$ cat config.mk
export PLATFORM = asap7
export DESIGN_NAME = fetch_stage
export DESIGN_NICKNAME = d
export VERILOG_FILES = /design/src/rtl/fetch_stage.sv
export SDC_FILE = /design/constraint.sdc
export NUM_CORES = 1
export LEC_CHECK = 0
export BUFFER_PORTS_ARGS = -buffer_cell BUFx4_ASAP7_75t_R
export CORE_AREA = 2 2 21.6 21.8
export CORNER = BC
export DETAILED_ROUTE_END_ITERATION = 12
export DIE_AREA = 0 0 23.6 23.8
export SLEW_MARGIN = 10
export SYNTH_ARGS = -nofsm -noshare
export SYNTH_HDL_FRONTEND = slang
export SYNTH_SLANG_ARGS = --single-unit
$ cat constraint.sdc
# times in ps, capacitances in fF
create_clock -name clk -period 260 [get_ports clk]
set_input_delay 13 -clock clk [delete_from_list [all_inputs] [get_ports clk]]
set_output_delay 13 -clock clk [all_outputs]
set_load 2 [all_outputs]
$ cat src/rtl/fetch_stage.sv
// Instruction-fetch front end: owns the PC, hides the one-cycle registered imem
// latency and presents an IF/ID register with stall, redirect/kill and sticky faults.
module fetch_stage #(
    parameter logic [31:0] RESET_PC  = 32'h0000_0000,
    parameter int unsigned IMEM_SIZE = 128
) (
    input  logic        clk,
    input  logic        reset,
    input  logic        stall,
    input  logic        redirectValid,
    input  logic [31:0] redirectTarget,
    output logic [31:0] imemAddress,
    input  logic [31:0] imemInstruction,
    output logic [31:0] ifidInstruction,
    output logic [31:0] ifidPc,
    output logic        ifidValid,
    output logic        misalignedFault,
    output logic        rangeFault,
    output logic [31:0] fetchCount
);

    localparam logic [31:0] LAST_WORD = 32'(IMEM_SIZE - 1);

    logic [31:0] pc_q, pc_d;
    logic [31:0] f2_pc_q, f2_pc_d;
    logic        f2_valid_q, f2_valid_d;
    logic [31:0] hold_instr_q, hold_instr_d;
    logic        hold_valid_q, hold_valid_d;
    logic [31:0] ifid_instr_q, ifid_instr_d;
    logic [31:0] ifid_pc_q, ifid_pc_d;
    logic        ifid_valid_q, ifid_valid_d;
    logic        misaligned_q, misaligned_d;
    logic        range_q, range_d;
    logic [31:0] fetch_count_q, fetch_count_d;

    logic [31:0] f2_data;
    logic        out_of_range;

    always_comb begin
        pc_d          = pc_q;
        f2_pc_d       = f2_pc_q;
        f2_valid_d    = f2_valid_q;
        hold_instr_d  = hold_instr_q;
        hold_valid_d  = hold_valid_q;
        ifid_instr_d  = ifid_instr_q;
        ifid_pc_d     = ifid_pc_q;
        ifid_valid_d  = ifid_valid_q;
        misaligned_d  = misaligned_q;
        range_d       = range_q;
        fetch_count_d = fetch_count_q;

        // Once stalled, the memory output tracks pcReg, so F2 data comes from the hold buffer.
        f2_data      = hold_valid_q ? hold_instr_q : imemInstruction;
        out_of_range = (pc_q >> 2) > LAST_WORD;

        if (!stall && out_of_range) begin
            range_d = 1'b1;
        end

        if (redirectValid) begin
            pc_d         = {redirectTarget[31:2], 2'b00};
            f2_valid_d   = 1'b0;
            ifid_valid_d = 1'b0;
            hold_valid_d = 1'b0;
            if (redirectTarget[1:0] != 2'b00) begin
                misaligned_d = 1'b1;
            end
        end else if (stall) begin
            if (!hold_valid_q && f2_valid_q) begin
                hold_instr_d = imemInstruction;
                hold_valid_d = 1'b1;
            end
        end else begin
            pc_d         = pc_q + 32'd4;
            f2_pc_d      = pc_q;
            f2_valid_d   = 1'b1;
            ifid_instr_d = f2_data;
            ifid_pc_d    = f2_pc_q;
            ifid_valid_d = f2_valid_q;
            hold_valid_d = 1'b0;
            if (f2_valid_q) begin
                fetch_count_d = fetch_count_q + 32'd1;
            end
        end
    end

    always_ff @(posedge clk) begin
        if (reset) begin
            pc_q          <= RESET_PC;
            f2_pc_q       <= '0;
            f2_valid_q    <= 1'b0;
            hold_instr_q  <= '0;
            hold_valid_q  <= 1'b0;
            ifid_instr_q  <= '0;
            ifid_pc_q     <= '0;
            ifid_valid_q  <= 1'b0;
            misaligned_q  <= 1'b0;
            range_q       <= 1'b0;
            fetch_count_q <= '0;
        end else begin
            pc_q          <= pc_d;
            f2_pc_q       <= f2_pc_d;
            f2_valid_q    <= f2_valid_d;
            hold_instr_q  <= hold_instr_d;
            hold_valid_q  <= hold_valid_d;
            ifid_instr_q  <= ifid_instr_d;
            ifid_pc_q     <= ifid_pc_d;
            ifid_valid_q  <= ifid_valid_d;
            misaligned_q  <= misaligned_d;
            range_q       <= range_d;
            fetch_count_q <= fetch_count_d;
        end
    end

    assign imemAddress     = pc_q;
    assign ifidInstruction = ifid_instr_q;
    assign ifidPc          = ifid_pc_q;
    assign ifidValid       = ifid_valid_q;
    assign misalignedFault = misaligned_q;
    assign rangeFault      = range_q;
    assign fetchCount      = fetch_count_q;

endmodule
# After elaboration in Yosys (flattened, before gate mapping)
# Cells that the tools add are included.
# W data, S select, Z words.
[totals]
reg_bits = 197
input_bits = 68
output_inout_bits = 131
[op_classes]
addsub = 2
n_lt_le_gt_ge = 1
n_eq_ne = 1
mux = 3
bitwise = 2
reduce_logical = 11
[ops]
columns = ["cell", "n"]
rows = [
  ["$mux W32", 3],
  ["$add A32 B1 Y32 const B", 1],
  ["$add A32 B3 Y32 const B", 1],
  ["$gt A30 B7 Y1 const B", 1],
  ["$reduce_and A3 Y1", 2],
  ["$reduce_and A2 Y1", 2],
  ["$reduce_or A3 Y1", 1],
  ["$logic_and A1 B1 Y1", 2],
  ["$logic_not A1 Y1", 2],
  ["$ne A2 B1 Y1 const B", 1],
  ["$not A1 Y1", 2],
  ["$reduce_bool A2 Y1", 1],
  ["$reduce_or A2 Y1", 1],
]

# Depth between registers and ports, before layout
# Gate-level depths: netlist (run 1).
[logic_depth]
word_depth = 3
mapped_depth = 6
depth_no_buf = 5

# Least setup slack after synthesis (run 1)
# No wires, ideal clock.
[synth_path]
path_type = "reg-to-reg"
start = "register fetch_count_q[2], in the netlist fetchCount[2]"
end = "register fetch_count_q[20], in the netlist fetchCount[20]"
arrival_ps = 198.5
required_time_ps = 246.1
path_slack_ps = 47.6
path_stages_with_launch = 6
n_path_buf = 0
synth_period_minus_slack_ps = 212.4
cell_sequence = "DFFHQNx1 > OR5x1 > OR4x2 > OR4x2 > OR3x1 > AOI21x1"
[synth_via]
elab_chain_len = 1
[synth_rtl]
columns = ["item", "line_no", "source"]
rows = [
  ["start: declaration", "34", "logic [31:0] fetch_count_q, fetch_count_d;"],
  ["start signal: assignment", "111", "fetch_count_q <= fetch_count_d;"],
  ["$add A32 B1 Y32", "82", "fetch_count_d = fetch_count_q + 32'd1;"],
]
# No other way between the ends.
# A chain may end at the register's enable or synchronous reset.

# Worst setup path in the final report (run 1)
[layout_path]
start = "register hold_valid_q"
end = "register hold_instr_q[6]"
[layout_via]
elab_chain_len = 3
[layout_rtl]
columns = ["item", "line_no", "source"]
rows = [
  ["start: declaration", "28", "logic hold_valid_q, hold_valid_d;"],
  ["start signal: assignment", "105", "hold_valid_q <= hold_valid_d;"],
  ["$logic_not A1 Y1", "69", "if (!hold_valid_q && f2_valid_q) begin"],
  ["$logic_and A1 B1 Y1", "69", ""],
  ["$reduce_and A3 Y1 (no line)", "--", ""],
  ["end signal: assignment", "104", "hold_instr_q <= hold_instr_d;"],
  ["end: declaration", "27", "logic [31:0] hold_instr_q, hold_instr_d;"],
]
# No other way between the ends.

==> results of run 1 <==
## kinds of logic (layout without fill, tap and decap cells)
logic type / Yosys count / count (layout)
compound gates: 244 / 244
xor+xnor: 15 / 15
buf+inv: 214 / 581
flops: 191 / 191
other cells: 1 / 4
simple gates: 309 / 309
## routing by layer
layer / vias up / track usage, %
M7: - / 0
M6: 0 / 0
M3: 582 / 14.0
M4: 127 / 2.68
M1: 4047 / -
M5: 0 / 2.06
M2: 5543 / 16.9
## flip-flops by register name (all words and copies together) (netlist names)
name	flops
hold_instr_q	32
f2_valid_q	1
fetchCount	32
hold_valid_q	1
ifidPc	30
f2_pc_q	30
imemAddress	30
ifidInstruction	32
rangeFault	1
misalignedFault	1
ifidValid	1
## worst max-delay path: cells and delay by family, from the launching register on
kind	cells	cell delay, ps
flip-flops	1	64
AND/OR/NAND/NOR	2	56
AO/OA/AOI/OAI	1	22
buffers and inverters	3	48
## stage by stage
stage	cells	hold slack, ps	power (mW)
6_report	1488	4.95	2.56
3_5_place_dp	1258	34.7	1.60
2_1_floorplan	977	15.3	1.46
4_1_cts	1488	0.216	2.58
5_1_grt	1488	0.564	2.63
3_3_place_gp	1258	34.4	1.60
## synth_stat cells (all sizes together), types with 4 or more instances
cell type	n	area (um^2)
BUF	77	5.61
AND2	19	1.66
XNOR2	15	2.41
AND3	33	2.89
OR5	10	1.17
NOR2	15	1.31
OA21	16	1.63
OAI22	4	0.583
OR4	29	3.00
OR2	12	1.11
AO32	7	0.816
INV	137	5.99
OAI21	10	1.17
AND4	6	0.612
OR3	38	3.43
NAND2	141	12.3
AO21	17	1.49
AND5	4	0.467
OA211	128	14.9
DFFHQN	191	55.7
AOI211	35	6.12
AOI21	21	2.45
## final cells by class
| cell class | count | share of cell area (%) |
|---|---|---|
| clock buffer | 21 | 2.44 |
| clock inverter | 11 | 0.812 |
| inverter | 137 | 3.56 |
| multi-input combinational | 568 | 36.0 |
| sequential | 191 | 33.0 |
| tap | 144 | 2.49 |
| tie | 4 | 0.104 |
| timing repair buffer | 412 | 21.6 |
## cell usage in the layout, fill, tap and decap left out, drive strengths merged
| cell type | instances |
|---|---|
| BUF | 433 |
| DFFHQN | 191 |
| INV | 147 |
| NAND2 | 141 |
| OA211 | 128 |
| OR3 | 38 |
| AOI211 | 35 |
| AND3 | 33 |
| OR4 | 29 |
| AOI21 | 21 |
| AND2 | 19 |
| AO21 | 17 |
| OA21 | 16 |
| XNOR2 | 15 |
| NOR2 | 15 |
| OR2 | 12 |
| OR5 | 10 |
| OAI21 | 10 |
| AO32 | 7 |
| AND4 | 6 |
| OAI22 | 4 |
| AND5 | 4 |
| TIELO | 4 |
| AO221 | 3 |
| NOR3 | 2 |
| AO22 | 2 |
| AOI22 | 1 |
| CKINVDC | 1 |
## path summary, 6_finish.rpt
kind	to	cells after the start
max	hold_instr_q[6]	6
min	imemAddress[14]	5
max reg2reg	hold_instr_q[6]	6
min reg2reg	rangeFault	1
## power by group through the flow
stage / clock network, mW / logic (mW) / registers (mW)
2_1_floorplan: 0 / 0.225 / 1.24
3_3_place_gp: 0 / 0.350 / 1.25
3_5_place_dp: 0 / 0.351 / 1.25
4_1_cts: 0.954 / 0.414 / 1.21
5_1_grt: 0.984 / 0.432 / 1.21
6_report: 0.937 / 0.411 / 1.21
## what timing repair did
action,in CTS,in global routing
setup buffers,0,0
resized for setup,0,0
hold buffers,198,0
hold endpoints to repair,105,0
==> flow_summary.yaml, run 1 <==
outcome:
  status: "finished clean"
floorplan:
  die_w_um: 23.6
  die_area_um2: 562
  die_h_um: 23.8
  ios: 199
  start_util_pct: 33.7
  design.core.area_um2: 380
  rows: 72
worst_setup_path:
  path_cells: "INVx1 > OR4x2 > BUFx6f > NAND2x1 > OA211x2 > BUFx2"
  r2r_start: "hold_valid_q"
  crit_path_max_incr_delay_ps: 64
  cp-startpoint: "hold_valid_q"
  worst-path-max-fanout: 51
  critPathKind: "reg2reg"
  worstPathRequired_ps: 317
  worst_ep_arrival_time_ps: 288
  end_kind: "flip-flop"
  worst_setup_path_start_kind: "flip-flop"
  ff2ff_setup_slack_ps: 28
  critPathSlowestCell: "DFFHQNx2"
pwr:
  irDropWorstVdd_mv: 4.72
  combPwrFrac_pct: 16.1
  p_int_mw: 1.87
  leakage_nw: 105
  p_sw_mw: 0.687
  clkPwrFrac_pct: 36.6
  power.density_nw_per_um2: 15200
  p_seq_share_pct: 47.3
  switching_share_pct: 26.9
synth:
  ys_warn_count: 1
  ys_ff_latch: 191
  ys_seq_area_share_pct: 43.5
  avgSynthCellArea_um2: 0.132
  ys_async_sr_fraction_pct: 0
  yosys.area_share.simple_pct: 22.1
  synth_comb_area_leader: "compound AO/OA/AOI/OAI gates"
  synthCells: 974
  yosys.area_share.adder_pct: 0
  synth_area_um2: 128
  synth_flop_cell: "DFFHQNx1"
  synth_xor_area_share_pct: 1.88
  synth_cell_types: 31
  synth_compound_area_share_pct: 23.4
sta:
  max_clock_freq_mhz: 4310
  hold_viol_final: 0
  rsz0062_at_grt: "no"
  finClkSkew_ps: 4.94
  relSlewSlack_pct: 55.8
  final-setup-viol-count: 0
  finalCritPeriodShare_pct: 89.2
  worst_pin_slew_ps: 141
  worst_slack_ps: 28.2
  slew_viol_final: 0
  fin_setup_tns_ps: 0
  min_period_ps: 232
placement:
  gp_congestion: 0.563
  io_buffers: 194
  preCtsSetupSlack_ps: 37.7
  dp_hpwl_mm: 2.40
  place_area_um2: 149
clocking:
  root_buffer: "BUFx4"
  clkTransAtPathRegs_ps: 15
  clock_latency_ps: 66
  cts_buffer_depth: 2
  clock_tree.htree_level_count: 4
  cts_tree: "done"
  numCtsBuffers: 17
  clkSinkCount: 191
cells_and_area:
  postLayoutCoreUtil_pct: 44.4
  layout-drive-gt1-share_pct: 47.9
  multiInputGateArea_um2: 60.8
  n_antenna_cell: 0
  final_area_um2: 169
  area_growth_pct: 31.8
  nFillCells: 1905
  register_area_um2: 55.7
  nets: 1399
drt:
  drc: 0
  highest_layer: "M5"
  num_vias: 10300
  first_pass_iters: 4
  wl_m3_mm: 1.58
  m2_length_mm: 1.44
  wl_mm: 3.47
  postRouteAntennaNets: 0
  avgRoutedWirePerCell_um: 2.33
  via_per_inst: 6.92
  dr_wl_m4_um: 313
  dr.first_iter.drc_count: 306
grt:
  grtUsageTotal_pct: 7.30
  grt_pass1_wl_mm: 5.23
  grt_max_degree: 65
  grt_pass1_vias: 9323
  grt.overflow.total: 0
worst_hold_path:
  min-delay-start: "redirectTarget[14]"
  hold_path_class: "in2reg"
flow_run:
  cap_viol_max_count: 0
No activity file was read; power rests on OpenSTA's default activity.
==> run 2: changes to the inputs <==
==> constraint.sdc (replaced) <==
# times in ps, capacitances in fF
create_clock -name clk -period 211 [get_ports clk]
set_input_delay 10.55 -clock clk [delete_from_list [all_inputs] [get_ports clk]]
set_output_delay 10.55 -clock clk [all_outputs]
set_load 2 [all_outputs]
==> run 2 against run 1 <==
Net effect:
- clock skew increased by 0.15 ps
- register-to-register slack worse by 26 ps
- sequential share of layout area decreased by 1.3 points
- critical path type unchanged
- highest routed layer unchanged
==> flow_summary.yaml, run 2 (synthesized netlist as in run 1, its figures left out) <==
outcome:
  status: "finished clean"
cells_and_area:
  area_growth_pct: 37.1
  layout-drive-gt1-share_pct: 50.2
  final_area_um2: 176
  nFillCells: 1928
  layout.cells.most_common: "BUFx2"
  layout_common_cells: "BUFx2 (208), BUFx4 (195), DFFHQNx1 (190)"
  n_antenna_cell: 0
  nets: 1463
  postLayoutCoreUtil_pct: 46.2
floorplan:
  die_h_um: 23.8
  start_util_pct: 33.7
  ios: 199
  die_w_um: 23.6
  rows: 72
  die_area_um2: 562
  design.core.area_um2: 380
grt:
  grt_max_degree: 65
  grt.overflow.total: 0
  grt_pass1_wl_mm: 5.26
  grt_pass1_vias: 9637
  grtUsageTotal_pct: 7.28
worst_setup_path:
  critPathKind: "reg2reg"
  crit_path_max_incr_delay_ps: 44
  worst_ep_arrival_time_ps: 268
  r2r_start: "imemAddress[3]"
  end_kind: "flip-flop"
  critPathSlowestCell: "DFFHQNx1"
  path_buf_inv: 2
  path_cells: "OR4x1 > OR3x1 > OR3x1 > AOI22x1 > BUFx2 > AOI21x1 > BUFx2"
  worst_setup_path_start_kind: "flip-flop"
  cp-startpoint: "imemAddress[3]"
  worstPathRequired_ps: 271
  critPathTopFamily: "simple AND/OR/NAND/NOR gates"
  worst-path-max-fanout: 7
sta:
  finClkSkew_ps: 5.09
  slew_viol_final: 0
  hold_viol_final: 0
  final-setup-viol-count: 0
  whs_ps: 4.40
  fin_setup_tns_ps: 0
  relSlewSlack_pct: 41.6
  worst_pin_slew_ps: 187
  finalCritPeriodShare_pct: 98.7
  min_period_ps: 208
  max_clock_freq_mhz: 4800
  worst_slack_ps: 2.68
  rsz0062_at_grt: "no"
clocking:
  cts_buffer_depth: 2
  clkSinkCount: 191
  root_buffer: "BUFx4"
  numCtsBuffers: 17
  cts_tree: "done"
  cts_resized: 0
  clock_latency_ps: 66
  clock_tree.htree_level_count: 4
  clkTransAtPathRegs_ps: 15
placement:
  preCtsSetupSlack_ps: 3.00
  dp_hpwl_mm: 2.48
  gp_congestion: 0.569
  place_area_um2: 154
  io_buffers: 194
drt:
  postRouteAntennaNets: 0
  first_pass_iters: 4
  drc: 0
  via_per_inst: 6.77
  avgRoutedWirePerCell_um: 2.20
  wl_mm: 3.42
  num_vias: 10500
  dr.first_iter.drc_count: 273
pwr:
  irDropWorstVdd_mv: 6.46
  leakage_nw: 115
  power.density_nw_per_um2: 19000
flow_run:
  cap_viol_max_count: 0
worst_hold_path:
  hold_path_class: "in2reg"
  min-delay-start: "imemInstruction[3]"
[run 2: cell types whose count changed in the layout (fill, tap and decap cells not counted), sizes merged]
cell,before,now
OR4,29,30
INV,147,142
BUF,433,500
[run 2: worst register-to-register path: cells and delay by family, from the launching register on]
family	cells	stage delay, ps
and+or+nand+nor	3	109
DFF	1	44
AOI/OAI and AO/OA	2	18
buffers and inverters	2	33
[run 2: metrics by stage]
step / total power [mW] / instances
after floorplan: 1.80 / 977
after global placement: 1.98 / 1309
after detailed placement: 1.98 / 1309
after CTS: 3.36 / 1547
after global routing: 3.43 / 1551
final: 3.34 / 1551
[run 2: final timing paths]
| kind | slack (ps) | cells past startpoint | endpoint |
|---|---|---|---|
| hold / removal | 4 | 6 | ifidInstruction[3] |
| hold reg to reg | 37 | 1 | rangeFault |
| setup / recovery | 3 | 7 | imemAddress[17] |
| setup reg to reg | 3 | 7 | imemAddress[17] |
[run 2: report_power, final]
part	internal [mW]	total (mW)	switching, mW
sequential	1.44	1.49	0.0444
clock	0.781	1.33	0.545
combinational	0.298	0.530	0.232
[run 2: layout make-up]
class	count	area [um^2]	share of cell area, %
clock inverter	6	0.816	0.465
inverter	137	6.01	3.42
sequential	191	55.7	31.7
clock buffer	25	5.66	3.22
tie	4	0.175	0.0997
tap	144	4.20	2.39
timing repair buffer	475	42.1	24.0
multi-input combinational	569	60.9	34.7
[run 2: what timing repair did]
action                                  CTS  global route
gates cloned                              1             0
hold endpoints to repair                106             1
hold buffers                            206             1
endpoints found under the setup margin    1             1
setup buffers                             0             3
pin swaps                                 1             4
[run 2: routing by layer]
metal,global-route usage [%],routed length [um],vias up
M2,17.0,1420,5631
M3,13.8,1560,562
M1,-,-,4177
M5,1.99,127,0
M6,0,0,0
M4,2.71,302,133
M7,0,0,-
==> run 3: changes to the inputs <==
--- a/config.mk
+++ b/config.mk
@@ -10,6 +10,8 @@
 export CORNER = BC
 export DETAILED_ROUTE_END_ITERATION = 12
 export DIE_AREA = 0 0 23.6 23.8
+export MAX_ROUTING_LAYER = M5
+export RECOVER_POWER = 100
 export SLEW_MARGIN = 10
 export SYNTH_ARGS = -nofsm -noshare
 export SYNTH_HDL_FRONTEND = slang
==> run 3 against run 2 <==
Net effect:
- wire length fell by 0.47%
- largest cell class unchanged
- global-route usage rose by 2.1 points
- clock skew barely moved
- first-iteration DRC count fell by 12%
- worst setup slack improved by 0.27 ps
- sequential share of layout area rose by 0.54 points
- via count fell by 1.9%
==> flow_summary.yaml, run 3 (synthesized netlist as in run 1, its figures left out) <==
pwr:
  p_seq_share_pct: 47.7
  p_int_mw: 2.32
  switching_share_pct: 25.4
  p_sw_mw: 0.791
  combPwrFrac_pct: 16.8
  power.density_nw_per_um2: 18000
  irDropWorstVdd_mv: 6.38
  leakage_nw: 110
  clkPwrFrac_pct: 35.5
grt:
  grt_busiest_layer: "M2"
  grt_pass1_wl_mm: 5.22
  grt_pass1_vias: 9732
  m3_usage_pct: 13.5
  grt.overflow.total: 0
  grt_util_m4_pct: 2.47
  grtUsageTotal_pct: 9.40
  grt_max_degree: 65
  grt_use_m2_pct: 17.0
worst_setup_path:
  worst-path-max-fanout: 8
  worst_ep_arrival_time_ps: 263
  critPathTopFamily: "simple AND/OR/NAND/NOR gates"
  critPathKind: "reg2reg"
  path_cells: "OR5x1 > OR4x1 > OR3x1 > XNOR2x2 > AO22x1 > BUFx2"
  critPathSlowestCell: "DFFHQNx1"
  worst_setup_path_start_kind: "flip-flop"
  worstPathRequired_ps: 266
  end_kind: "flip-flop"
  crit_path_max_incr_delay_ps: 55
  path_buf_inv: 1
sta:
  max_clock_freq_mhz: 4810
  worst_pin_slew_ps: 215
  finalCritPeriodShare_pct: 98.6
  hold_viol_final: 0
  worst_slack_ps: 2.95
  relSlewSlack_pct: 32.8
  min_period_ps: 208
  whs_ps: 4.09
  final-setup-viol-count: 0
  rsz0062_at_grt: "yes"
  finClkSkew_ps: 5.13
  slew_viol_final: 0
clocking:
  cts_tree: "done"
  cts_buffer_depth: 2
  root_buffer: "BUFx4"
  clock_latency_ps: 65
  numCtsBuffers: 17
  clkTransAtPathRegs_ps: 15
  clock_tree.htree_level_count: 4
  clkSinkCount: 191
placement:
  io_buffers: 194
  preCtsSetupSlack_ps: 2.58
  dp_hpwl_mm: 2.48
  gp_congestion: 0.635
drt:
  avgRoutedWirePerCell_um: 2.20
  via_per_inst: 6.67
  postRouteAntennaNets: 0
  first_pass_iters: 4
  num_vias: 10300
  drc: 0
  wl_mm: 3.40
  dr.first_iter.drc_count: 239
floorplan:
  die_h_um: 23.8
  design.core.area_um2: 380
  rows: 72
  die_area_um2: 562
  ios: 199
  start_util_pct: 33.7
  die_w_um: 23.6
worst_hold_path:
  hold_path_class: "in2reg"
cells_and_area:
  layout.cells.most_common: "BUFx2"
  layout_common_cells: "BUFx2 (253), BUFx4 (195), DFFHQNx1 (190)"
  area_growth_pct: 34.7
  layout-drive-gt1-share_pct: 49.8
  n_antenna_cell: 0
  postLayoutCoreUtil_pct: 45.4
  nets: 1458
outcome:
  status: "finished clean"
flow_run:
  cap_viol_max_count: 0
==> run 3: layout make-up <==
| class | instances | area [um^2] |
|---|---|---|
| well taps | 144 | 4.20 |
| multi-input cells | 569 | 60.9 |
| clock inverters | 7 | 0.831 |
| flip-flops and latches | 191 | 55.7 |
| tie cells | 4 | 0.175 |
| fillers | 1963 | 207 |
| repair buffers | 470 | 40.5 |
| clock buffers | 22 | 4.30 |
| inverters | 137 | 5.99 |
==> run 3: final timing paths <==
path | cells past startpoint | slack (ps) | start | to
worst max-delay path | 6 | 3 | imemAddress[21] | imemAddress[28]
worst min-delay path | 6 | 4 | imemInstruction[31] | ifidInstruction[31]
worst max register to register | 6 | 3 | imemAddress[21] | imemAddress[28]
worst min register to register | 1 | 37 | rangeFault | rangeFault
==> run 3: worst reg2reg max path: cells and delay by family (launching register included) <==
kind	cells	stage delay, ps
AND/OR/NAND/NOR	3	96
flip-flops	1	55
XOR/XNOR	1	21
AO/OA/AOI/OAI	1	15
buffers and inverters	1	13
==> run 3: power by group through the flow <==
stage | clock [mW] | sequential (mW) | combinational [mW]
floorplan | 0 | 1.53 | 0.277
global placement | 0 | 1.53 | 0.451
detailed placement | 0 | 1.53 | 0.453
CTS | 1.12 | 1.49 | 0.532
global route | 1.16 | 1.49 | 0.552
finish | 1.10 | 1.49 | 0.524
==> run 3: repair_timing <==
| action | 4_1_cts | 5_1_grt |
|---|---|---|
| cloned | 1 | 0 |
| setup endpoints to repair | 1 | 5 |
| endpoints found under the hold margin | 106 | 0 |
| pin swaps | 1 | 5 |
| hold buffers | 205 | 0 |
| gates resized for setup | 0 | 1 |
| setup buffers | 0 | 2 |
==> run 3: through the flow <==
stage | total power, mW | cell area, um^2 | instances | setup TNS (ps)
global placement | 1.98 | 153 | 1307 | 0
global route | 3.20 | 173 | 1544 | -3.32
detailed placement | 1.98 | 153 | 1307 | 0
floorplan | 1.80 | 128 | 977 | 0
CTS | 3.14 | 174 | 1542 | 0
finish | 3.11 | 173 | 1544 | 0
==> run 3: per-layer routing <==
| metal | wire length, um | part of all wire [%] |
|---|---|---|
| M2 | 1460 | 43 |
| M3 | 1510 | 45 |
| M4 | 270 | 7.9 |
| M5 | 157 | 4.6 |
| M6 | 0 | 0 |
| M7 | 0 | 0 |
